===== src/rtl/fb_port_arbiter_if.sv =====
// Bundle of the VGA fetch, processor and frame-buffer RAM signals around the port arbiter.
// The arbiter takes the slave view; whatever drives requests and models the RAM takes the master view.
interface fb_port_arbiter_if #(
  parameter int ADDR_W = 19,
  parameter int DATA_W = 8,
  parameter int UCNT_W = 16
);
  logic              vga_active;
  logic              vga_req;
  logic [ADDR_W-1:0] vga_addr;
  logic [DATA_W-1:0] vga_rdata;
  logic              vga_rvalid;
  logic              vga_underrun;

  logic              cpu_req;
  logic              cpu_we;
  logic [ADDR_W-1:0] cpu_addr;
  logic [DATA_W-1:0] cpu_wdata;
  logic              cpu_gnt;
  logic [DATA_W-1:0] cpu_rdata;
  logic              cpu_rvalid;

  logic [ADDR_W-1:0] mem_addr;
  logic              mem_we;
  logic [DATA_W-1:0] mem_wdata;
  logic [DATA_W-1:0] mem_rdata;

  logic [UCNT_W-1:0] underrun_cnt;
  logic              underrun_clr;

  modport slave (
    input  vga_active, vga_req, vga_addr,
    output vga_rdata, vga_rvalid, vga_underrun,
    input  cpu_req, cpu_we, cpu_addr, cpu_wdata,
    output cpu_gnt, cpu_rdata, cpu_rvalid,
    output mem_addr, mem_we, mem_wdata,
    input  mem_rdata,
    output underrun_cnt,
    input  underrun_clr
  );

  modport master (
    output vga_active, vga_req, vga_addr,
    input  vga_rdata, vga_rvalid, vga_underrun,
    output cpu_req, cpu_we, cpu_addr, cpu_wdata,
    input  cpu_gnt, cpu_rdata, cpu_rvalid,
    input  mem_addr, mem_we, mem_wdata,
    output mem_rdata,
    input  underrun_cnt,
    output underrun_clr
  );
endinterface


===== src/rtl/fb_port_arbiter.sv =====
// Shares the single-port frame-buffer RAM between VGA pixel fetch and the processor, with a
// starvation guard that steals an occasional active-video slot and accounts for it as an underrun.
//
// owner    | meaning
// OWN_NONE | RAM idle this slot, address held, no write
// OWN_VGA  | pixel fetch at vga_addr
// OWN_CPU  | processor read or write at cpu_addr
module fb_port_arbiter #(
  parameter int ADDR_W     = 19,
  parameter int DATA_W     = 8,
  parameter int STARVE_MAX = 15,
  parameter int UCNT_W     = 16
) (
  input logic             vgaclk,
  input logic             reset,
  fb_port_arbiter_if.slave bus
);

  typedef enum logic [1:0] {OWN_NONE, OWN_VGA, OWN_CPU} owner_t;

  owner_t     owner;
  logic       forced;
  logic [7:0] starve;

  owner_t s1_owner, s2_owner;
  logic   s1_rd, s2_rd;
  logic   s1_under, s2_under;

  always_comb begin
    owner  = OWN_NONE;
    forced = 1'b0;
    if (!reset) begin
      if (bus.vga_active && bus.vga_req) begin
        if (starve < 8'(STARVE_MAX)) begin
          owner = OWN_VGA;
        end else if (bus.cpu_req) begin
          owner  = OWN_CPU;
          forced = 1'b1;
        end else begin
          owner = OWN_VGA;
        end
      end else if (bus.cpu_req) begin
        owner = OWN_CPU;
      end
    end
  end

  // Grant is seen by the processor in the same cycle its request is sampled.
  assign bus.cpu_gnt = (owner == OWN_CPU);

  always_ff @(posedge vgaclk) begin
    if (reset) begin
      starve <= '0;
    end else if (owner == OWN_CPU || !bus.cpu_req) begin
      starve <= '0;
    end else if (starve != 8'hFF) begin
      starve <= starve + 8'd1;
    end
  end

  always_ff @(posedge vgaclk) begin
    if (reset) begin
      bus.mem_addr  <= '0;
      bus.mem_we    <= 1'b0;
      bus.mem_wdata <= '0;
    end else begin
      unique case (owner)
        OWN_VGA: begin
          bus.mem_addr <= ADDR_W'(bus.vga_addr);
          bus.mem_we   <= 1'b0;
        end
        OWN_CPU: begin
          bus.mem_addr  <= ADDR_W'(bus.cpu_addr);
          bus.mem_we    <= bus.cpu_we;
          bus.mem_wdata <= DATA_W'(bus.cpu_wdata);
        end
        default: bus.mem_we <= 1'b0;
      endcase
    end
  end

  // Tags follow each slot through the address register and the RAM's read register.
  always_ff @(posedge vgaclk) begin
    if (reset) begin
      s1_owner <= OWN_NONE;
      s1_rd    <= 1'b0;
      s1_under <= 1'b0;
      s2_owner <= OWN_NONE;
      s2_rd    <= 1'b0;
      s2_under <= 1'b0;
    end else begin
      s1_owner <= owner;
      s1_rd    <= (owner == OWN_VGA) || (owner == OWN_CPU && !bus.cpu_we);
      s1_under <= forced;
      s2_owner <= s1_owner;
      s2_rd    <= s1_rd;
      s2_under <= s1_under;
    end
  end

  // A stolen slot still emits a VGA pixel (the previous one) so the raster stays aligned.
  always_ff @(posedge vgaclk) begin
    if (reset) begin
      bus.vga_rdata  <= '0;
      bus.vga_rvalid <= 1'b0;
      bus.cpu_rdata  <= '0;
      bus.cpu_rvalid <= 1'b0;
    end else begin
      bus.vga_rvalid <= (s2_owner == OWN_VGA && s2_rd) || s2_under;
      if (s2_owner == OWN_VGA && s2_rd) begin
        bus.vga_rdata <= bus.mem_rdata;
      end
      bus.cpu_rvalid <= (s2_owner == OWN_CPU) && s2_rd;
      if (s2_owner == OWN_CPU && s2_rd) begin
        bus.cpu_rdata <= bus.mem_rdata;
      end
    end
  end

  always_ff @(posedge vgaclk) begin
    if (reset) begin
      bus.vga_underrun <= 1'b0;
      bus.underrun_cnt <= '0;
    end else begin
      bus.vga_underrun <= forced;
      if (bus.underrun_clr) begin
        bus.underrun_cnt <= '0;
      end else if (forced && bus.underrun_cnt != {UCNT_W{1'b1}}) begin
        bus.underrun_cnt <= bus.underrun_cnt + UCNT_W'(1);
      end
    end
  end

endmodule

===== src/flat_wrapper.sv =====
// flat-port wrapper written by rule: the top's interface ports become plain ports
module fb_port_arbiter_flat 
#(
  parameter int ADDR_W     = 19,
  parameter int DATA_W     = 8,
  parameter int STARVE_MAX = 15,
  parameter int UCNT_W     = 16
)
  (vgaclk, reset, bus_vga_active, bus_vga_req, bus_vga_addr, bus_vga_rdata, bus_vga_rvalid, bus_vga_underrun, bus_cpu_req, bus_cpu_we, bus_cpu_addr, bus_cpu_wdata, bus_cpu_gnt, bus_cpu_rdata, bus_cpu_rvalid, bus_mem_addr, bus_mem_we, bus_mem_wdata, bus_mem_rdata, bus_underrun_cnt, bus_underrun_clr);
  fb_port_arbiter_if #(.ADDR_W(ADDR_W), .DATA_W(DATA_W), .UCNT_W(UCNT_W)) bus_i ();
  input logic vgaclk;
  input logic reset;
  input wire logic [$bits(bus_i.vga_active)-1:0] bus_vga_active;
  input wire logic [$bits(bus_i.vga_req)-1:0] bus_vga_req;
  input wire logic [$bits(bus_i.vga_addr)-1:0] bus_vga_addr;
  output wire logic [$bits(bus_i.vga_rdata)-1:0] bus_vga_rdata;
  output wire logic [$bits(bus_i.vga_rvalid)-1:0] bus_vga_rvalid;
  output wire logic [$bits(bus_i.vga_underrun)-1:0] bus_vga_underrun;
  input wire logic [$bits(bus_i.cpu_req)-1:0] bus_cpu_req;
  input wire logic [$bits(bus_i.cpu_we)-1:0] bus_cpu_we;
  input wire logic [$bits(bus_i.cpu_addr)-1:0] bus_cpu_addr;
  input wire logic [$bits(bus_i.cpu_wdata)-1:0] bus_cpu_wdata;
  output wire logic [$bits(bus_i.cpu_gnt)-1:0] bus_cpu_gnt;
  output wire logic [$bits(bus_i.cpu_rdata)-1:0] bus_cpu_rdata;
  output wire logic [$bits(bus_i.cpu_rvalid)-1:0] bus_cpu_rvalid;
  output wire logic [$bits(bus_i.mem_addr)-1:0] bus_mem_addr;
  output wire logic [$bits(bus_i.mem_we)-1:0] bus_mem_we;
  output wire logic [$bits(bus_i.mem_wdata)-1:0] bus_mem_wdata;
  input wire logic [$bits(bus_i.mem_rdata)-1:0] bus_mem_rdata;
  output wire logic [$bits(bus_i.underrun_cnt)-1:0] bus_underrun_cnt;
  input wire logic [$bits(bus_i.underrun_clr)-1:0] bus_underrun_clr;
  assign bus_i.vga_active = bus_vga_active;
  assign bus_i.vga_req = bus_vga_req;
  assign bus_i.vga_addr = bus_vga_addr;
  assign bus_vga_rdata = bus_i.vga_rdata;
  assign bus_vga_rvalid = bus_i.vga_rvalid;
  assign bus_vga_underrun = bus_i.vga_underrun;
  assign bus_i.cpu_req = bus_cpu_req;
  assign bus_i.cpu_we = bus_cpu_we;
  assign bus_i.cpu_addr = bus_cpu_addr;
  assign bus_i.cpu_wdata = bus_cpu_wdata;
  assign bus_cpu_gnt = bus_i.cpu_gnt;
  assign bus_cpu_rdata = bus_i.cpu_rdata;
  assign bus_cpu_rvalid = bus_i.cpu_rvalid;
  assign bus_mem_addr = bus_i.mem_addr;
  assign bus_mem_we = bus_i.mem_we;
  assign bus_mem_wdata = bus_i.mem_wdata;
  assign bus_i.mem_rdata = bus_mem_rdata;
  assign bus_underrun_cnt = bus_i.underrun_cnt;
  assign bus_i.underrun_clr = bus_underrun_clr;
  fb_port_arbiter #(.ADDR_W(ADDR_W), .DATA_W(DATA_W), .STARVE_MAX(STARVE_MAX), .UCNT_W(UCNT_W)) u_core (.vgaclk(vgaclk), .reset(reset), .bus(bus_i));
endmodule

===== config.mk =====
export PLATFORM = asap7
export DESIGN_NAME = fb_port_arbiter_flat
export DESIGN_NICKNAME = d
export VERILOG_FILES = /design/src/rtl/fb_port_arbiter_if.sv /design/src/rtl/fb_port_arbiter.sv /design/src/flat_wrapper.sv
export SDC_FILE = /design/constraint.sdc
export NUM_CORES = 1
export LEC_CHECK = 0
export BUFFER_PORTS_ARGS = -buffer_cell BUFx2_ASAP7_75t_R
export CAP_MARGIN = 20
export CORE_UTILIZATION = 30
export CORNER = BC
export DETAILED_ROUTE_END_ITERATION = 7
export PLACE_DENSITY_LB_ADDON = 0.3
export SYNTH_ARGS = -nofsm -noshare
export SYNTH_HDL_FRONTEND = slang
export SYNTH_SLANG_ARGS = --single-unit

===== constraint.sdc =====
# times in ps, capacitances in fF
create_clock -name vgaclk -period 660 [get_ports vgaclk]
set_clock_uncertainty 10 [all_clocks]
set_input_delay 33 -clock vgaclk [delete_from_list [all_inputs] [get_ports vgaclk]]
set_output_delay 33 -clock vgaclk [all_outputs]
set_load 0.5 [all_outputs]

==> impl_metrics.ini <==
[synth]
netlist_instances = 392
async_flop_share_pct = 0
yosys_warnings = 1
ys_types = 30
syn_area_um2 = 49.57
ys_ff_latch = 78
synth.avg_cell_area_um2 = 0.1265
synth_flop_cell = DFFHQNx1
yosysSeqAreaShare_pct = 45.88

[worst_setup_path]
critPathSlowestCell = NAND2x1
critPathRequiredTime_ps = 617
path_delay_family = buffers and inverters
worst_setup_path_start_kind = input pin
crit_type = input pin to primary output
worst-path-max-fanout = 46
crit_buf_inv = 6
ff2ff_setup_slack_ps = 389
cpMostUsedCell = BUFx2
arrival_ps = 300
worst_path_largest_cell_delay_ps = 74
worstSetupEndpointType = primary output
worstPathCellList = BUFx2, BUFx2, INVx1, BUFx3, NAND2x1, OR2x2, INVx4, BUFx2

[timing]
max_freq_mhz = 2917
holdWs_ps = 2.704
worst_pin_slew_ps = 110.4
finalSetupViolCount = 0
grt_setup_unrepaired = no
layout_min_cycle_time_ps = 342.9
maxSlewHeadroom_pct = 65.49
finalSetupTns_ps = 0
slew_viol_final = 0
hold_viol_final = 0
layout_setup_ws_ps = 317.1
period_share_pct = 51.95

[clock_network]
cts_max_level = 3
cts_buffers = 9
clk_pin_slew_ps = 18
cts_tree = done
cts.path.max_buffers = 2
ctsHoldBuffers = 26
cts_setup_buffers = 0
cts-root-buf = BUFx4
cts.sinks = 78
clk_latency_ps = 47
cts-resized-gates = 0

[layout]
layout.nets = 615
drive_above_1_share_pct = 43.11
multiInputGateArea_um2 = 21.32
area_growth_pct = 30.03
diodes = 0
fin_util_pct = 39.69
ff_latch_area_um2 = 22.74
layout_commonest_cell = BUFx2
mostFrequentLayoutCells = BUFx2 (171), DFFHQNx1 (78), INVx1 (71)
fill_cells = 814

[power]
ir_drop_v = 0.001145
p_leak_nw = 38.90
total_power_mw = 0.3510
power_density_mw_per_mm2 = 5446

[global_route]
grt_max_degree = 47
grt_pass1_vias = 3774
grt_first_pass_wirelength_mm = 1.776
grt_usage_pct = 6.191
grt_overflow_total = 0

[die]
core_area_um2 = 162.4
die-area_um2 = 220.6
start_util_pct = 30.52
top_level_ports = 125
die_x_um = 14.85
std_cell_rows = 47
die_y_um = 14.85

[route]
drtIter0Drc = 62
vias = 3908
viasPerCell = 5.985
drt_pass1_iterations = 4
antenna_left = 0
drcViolationCount = 0
drt-wirelength-per-cell_um = 1.681
drt-total-wl_mm = 1.098

[status]
status = completed

[place]
dp_slack_ps = 343.3
portBuffers = 124
gp_congestion = 0.5507
hpwl_um = 810.1

[min_path]
hp-class = input pin to register

[flow_run]
max_cap_viol_count = 0
Yosys cell counts, drive strengths merged, types with 3 or more instances:
| cell type | instances | share of area [%] |
|---|---|---|
| DFFHQN | 78 | 46 |
| AND3 | 5 | 0.88 |
| BUF | 24 | 4.6 |
| OA211 | 21 | 4.9 |
| INV | 72 | 6.4 |
| AOI21 | 3 | 0.71 |
| AND4 | 25 | 5.2 |
| OAI21 | 9 | 2.1 |
| XNOR2 | 4 | 1.4 |
| OR2 | 7 | 1.2 |
| NAND2 | 39 | 6.9 |
| AND2 | 8 | 1.4 |
| OR3 | 50 | 8.8 |
| AO21 | 11 | 1.9 |
| OA21 | 11 | 2.3 |
| NOR2 | 10 | 1.8 |
| OR4 | 8 | 1.7 |
sequential cells by signal (all words and copies together) (netlist names):
register and count:
u_core.s2_under 1, u_core.s2_owner 2, u_core.starve 8, u_core.bus.mem_wdata 8, u_core.s1_owner 2, u_core.bus.mem_we 1, u_core.bus.cpu_rvalid 1, u_core.s1_rd 1
u_core.s2_rd 1, u_core.bus.cpu_rdata 8, u_core.bus.mem_addr 19, u_core.bus.vga_underrun 1, u_core.bus.vga_rvalid 1, u_core.bus.underrun_cnt 16, u_core.bus.vga_rdata 8
metal layers:
metal | vias to the layer above | routed length (µm) | share of wire (%) | track usage [%]
M1 | 1607 | - | - | -
M2 | 2001 | 455 | 41 | 13.63
M3 | 221 | 495 | 45 | 11.45
M4 | 79 | 82 | 7.5 | 2.080
M5 | 0 | 64 | 5.8 | 3.265
M6 | 0 | 0 | 0 | 0
M7 | - | 0 | 0 | 0
logic make-up (layout without fill, tap and decap cells):
| logic type | count (synthesis) | after routing | synth area share (%) |
|---|---|---|---|
| simple gates | 155 | 155 | 28.65 |
| buf+inv | 96 | 260 | 11.03 |
| flops | 78 | 78 | 45.88 |
| compound gates | 57 | 57 | 12.68 |
| xor+xnor | 5 | 5 | 1.676 |
| other cells | 1 | 4 | 0.08824 |
through the flow:
step	cell area, µm²	instances
floorplan	49.70	395
global placement	59.30	590
detailed placement	59.59	592
CTS	63.07	634
global route	64.46	653
finish	64.46	653
power breakdown:
group	internal [mW]	switching [mW]	total (mW)
registers	0.185	0.00379	0.189
logic	0.0284	0.0215	0.0500
clock network	0.0493	0.0628	0.112
total	0.263	0.0881	0.351
area by class of cell:
| type | count | share of cell area, % |
|---|---|---|
| multi-input cells | 217 | 33.07 |
| repair buffers | 172 | 19.70 |
| inverters | 72 | 4.954 |
| clock inverters | 2 | 0.2714 |
| well taps | 94 | 4.252 |
| tie cells | 4 | 0.2714 |
| flip-flops and latches | 78 | 35.29 |
| clock buffers | 14 | 2.194 |
worst min-delay path, stage by stage:
cell    delay, ps
BUFx2          11
OR3x1          17
AND4x1         12
worst paths after layout:
path | depth (start not counted) | from | end
worst max-delay path | 8 | reset | bus_cpu_gnt
worst min-delay path | 3 | bus_vga_addr[2] | u_core.bus.mem_addr[2]
worst max register to register | 7 | u_core.starve[1] | u_core.bus.mem_addr[14]
worst min register to register | 1 | u_core.s1_owner[0] | u_core.s2_owner[0]
Note: power is estimated with default switching activity, not from simulation.
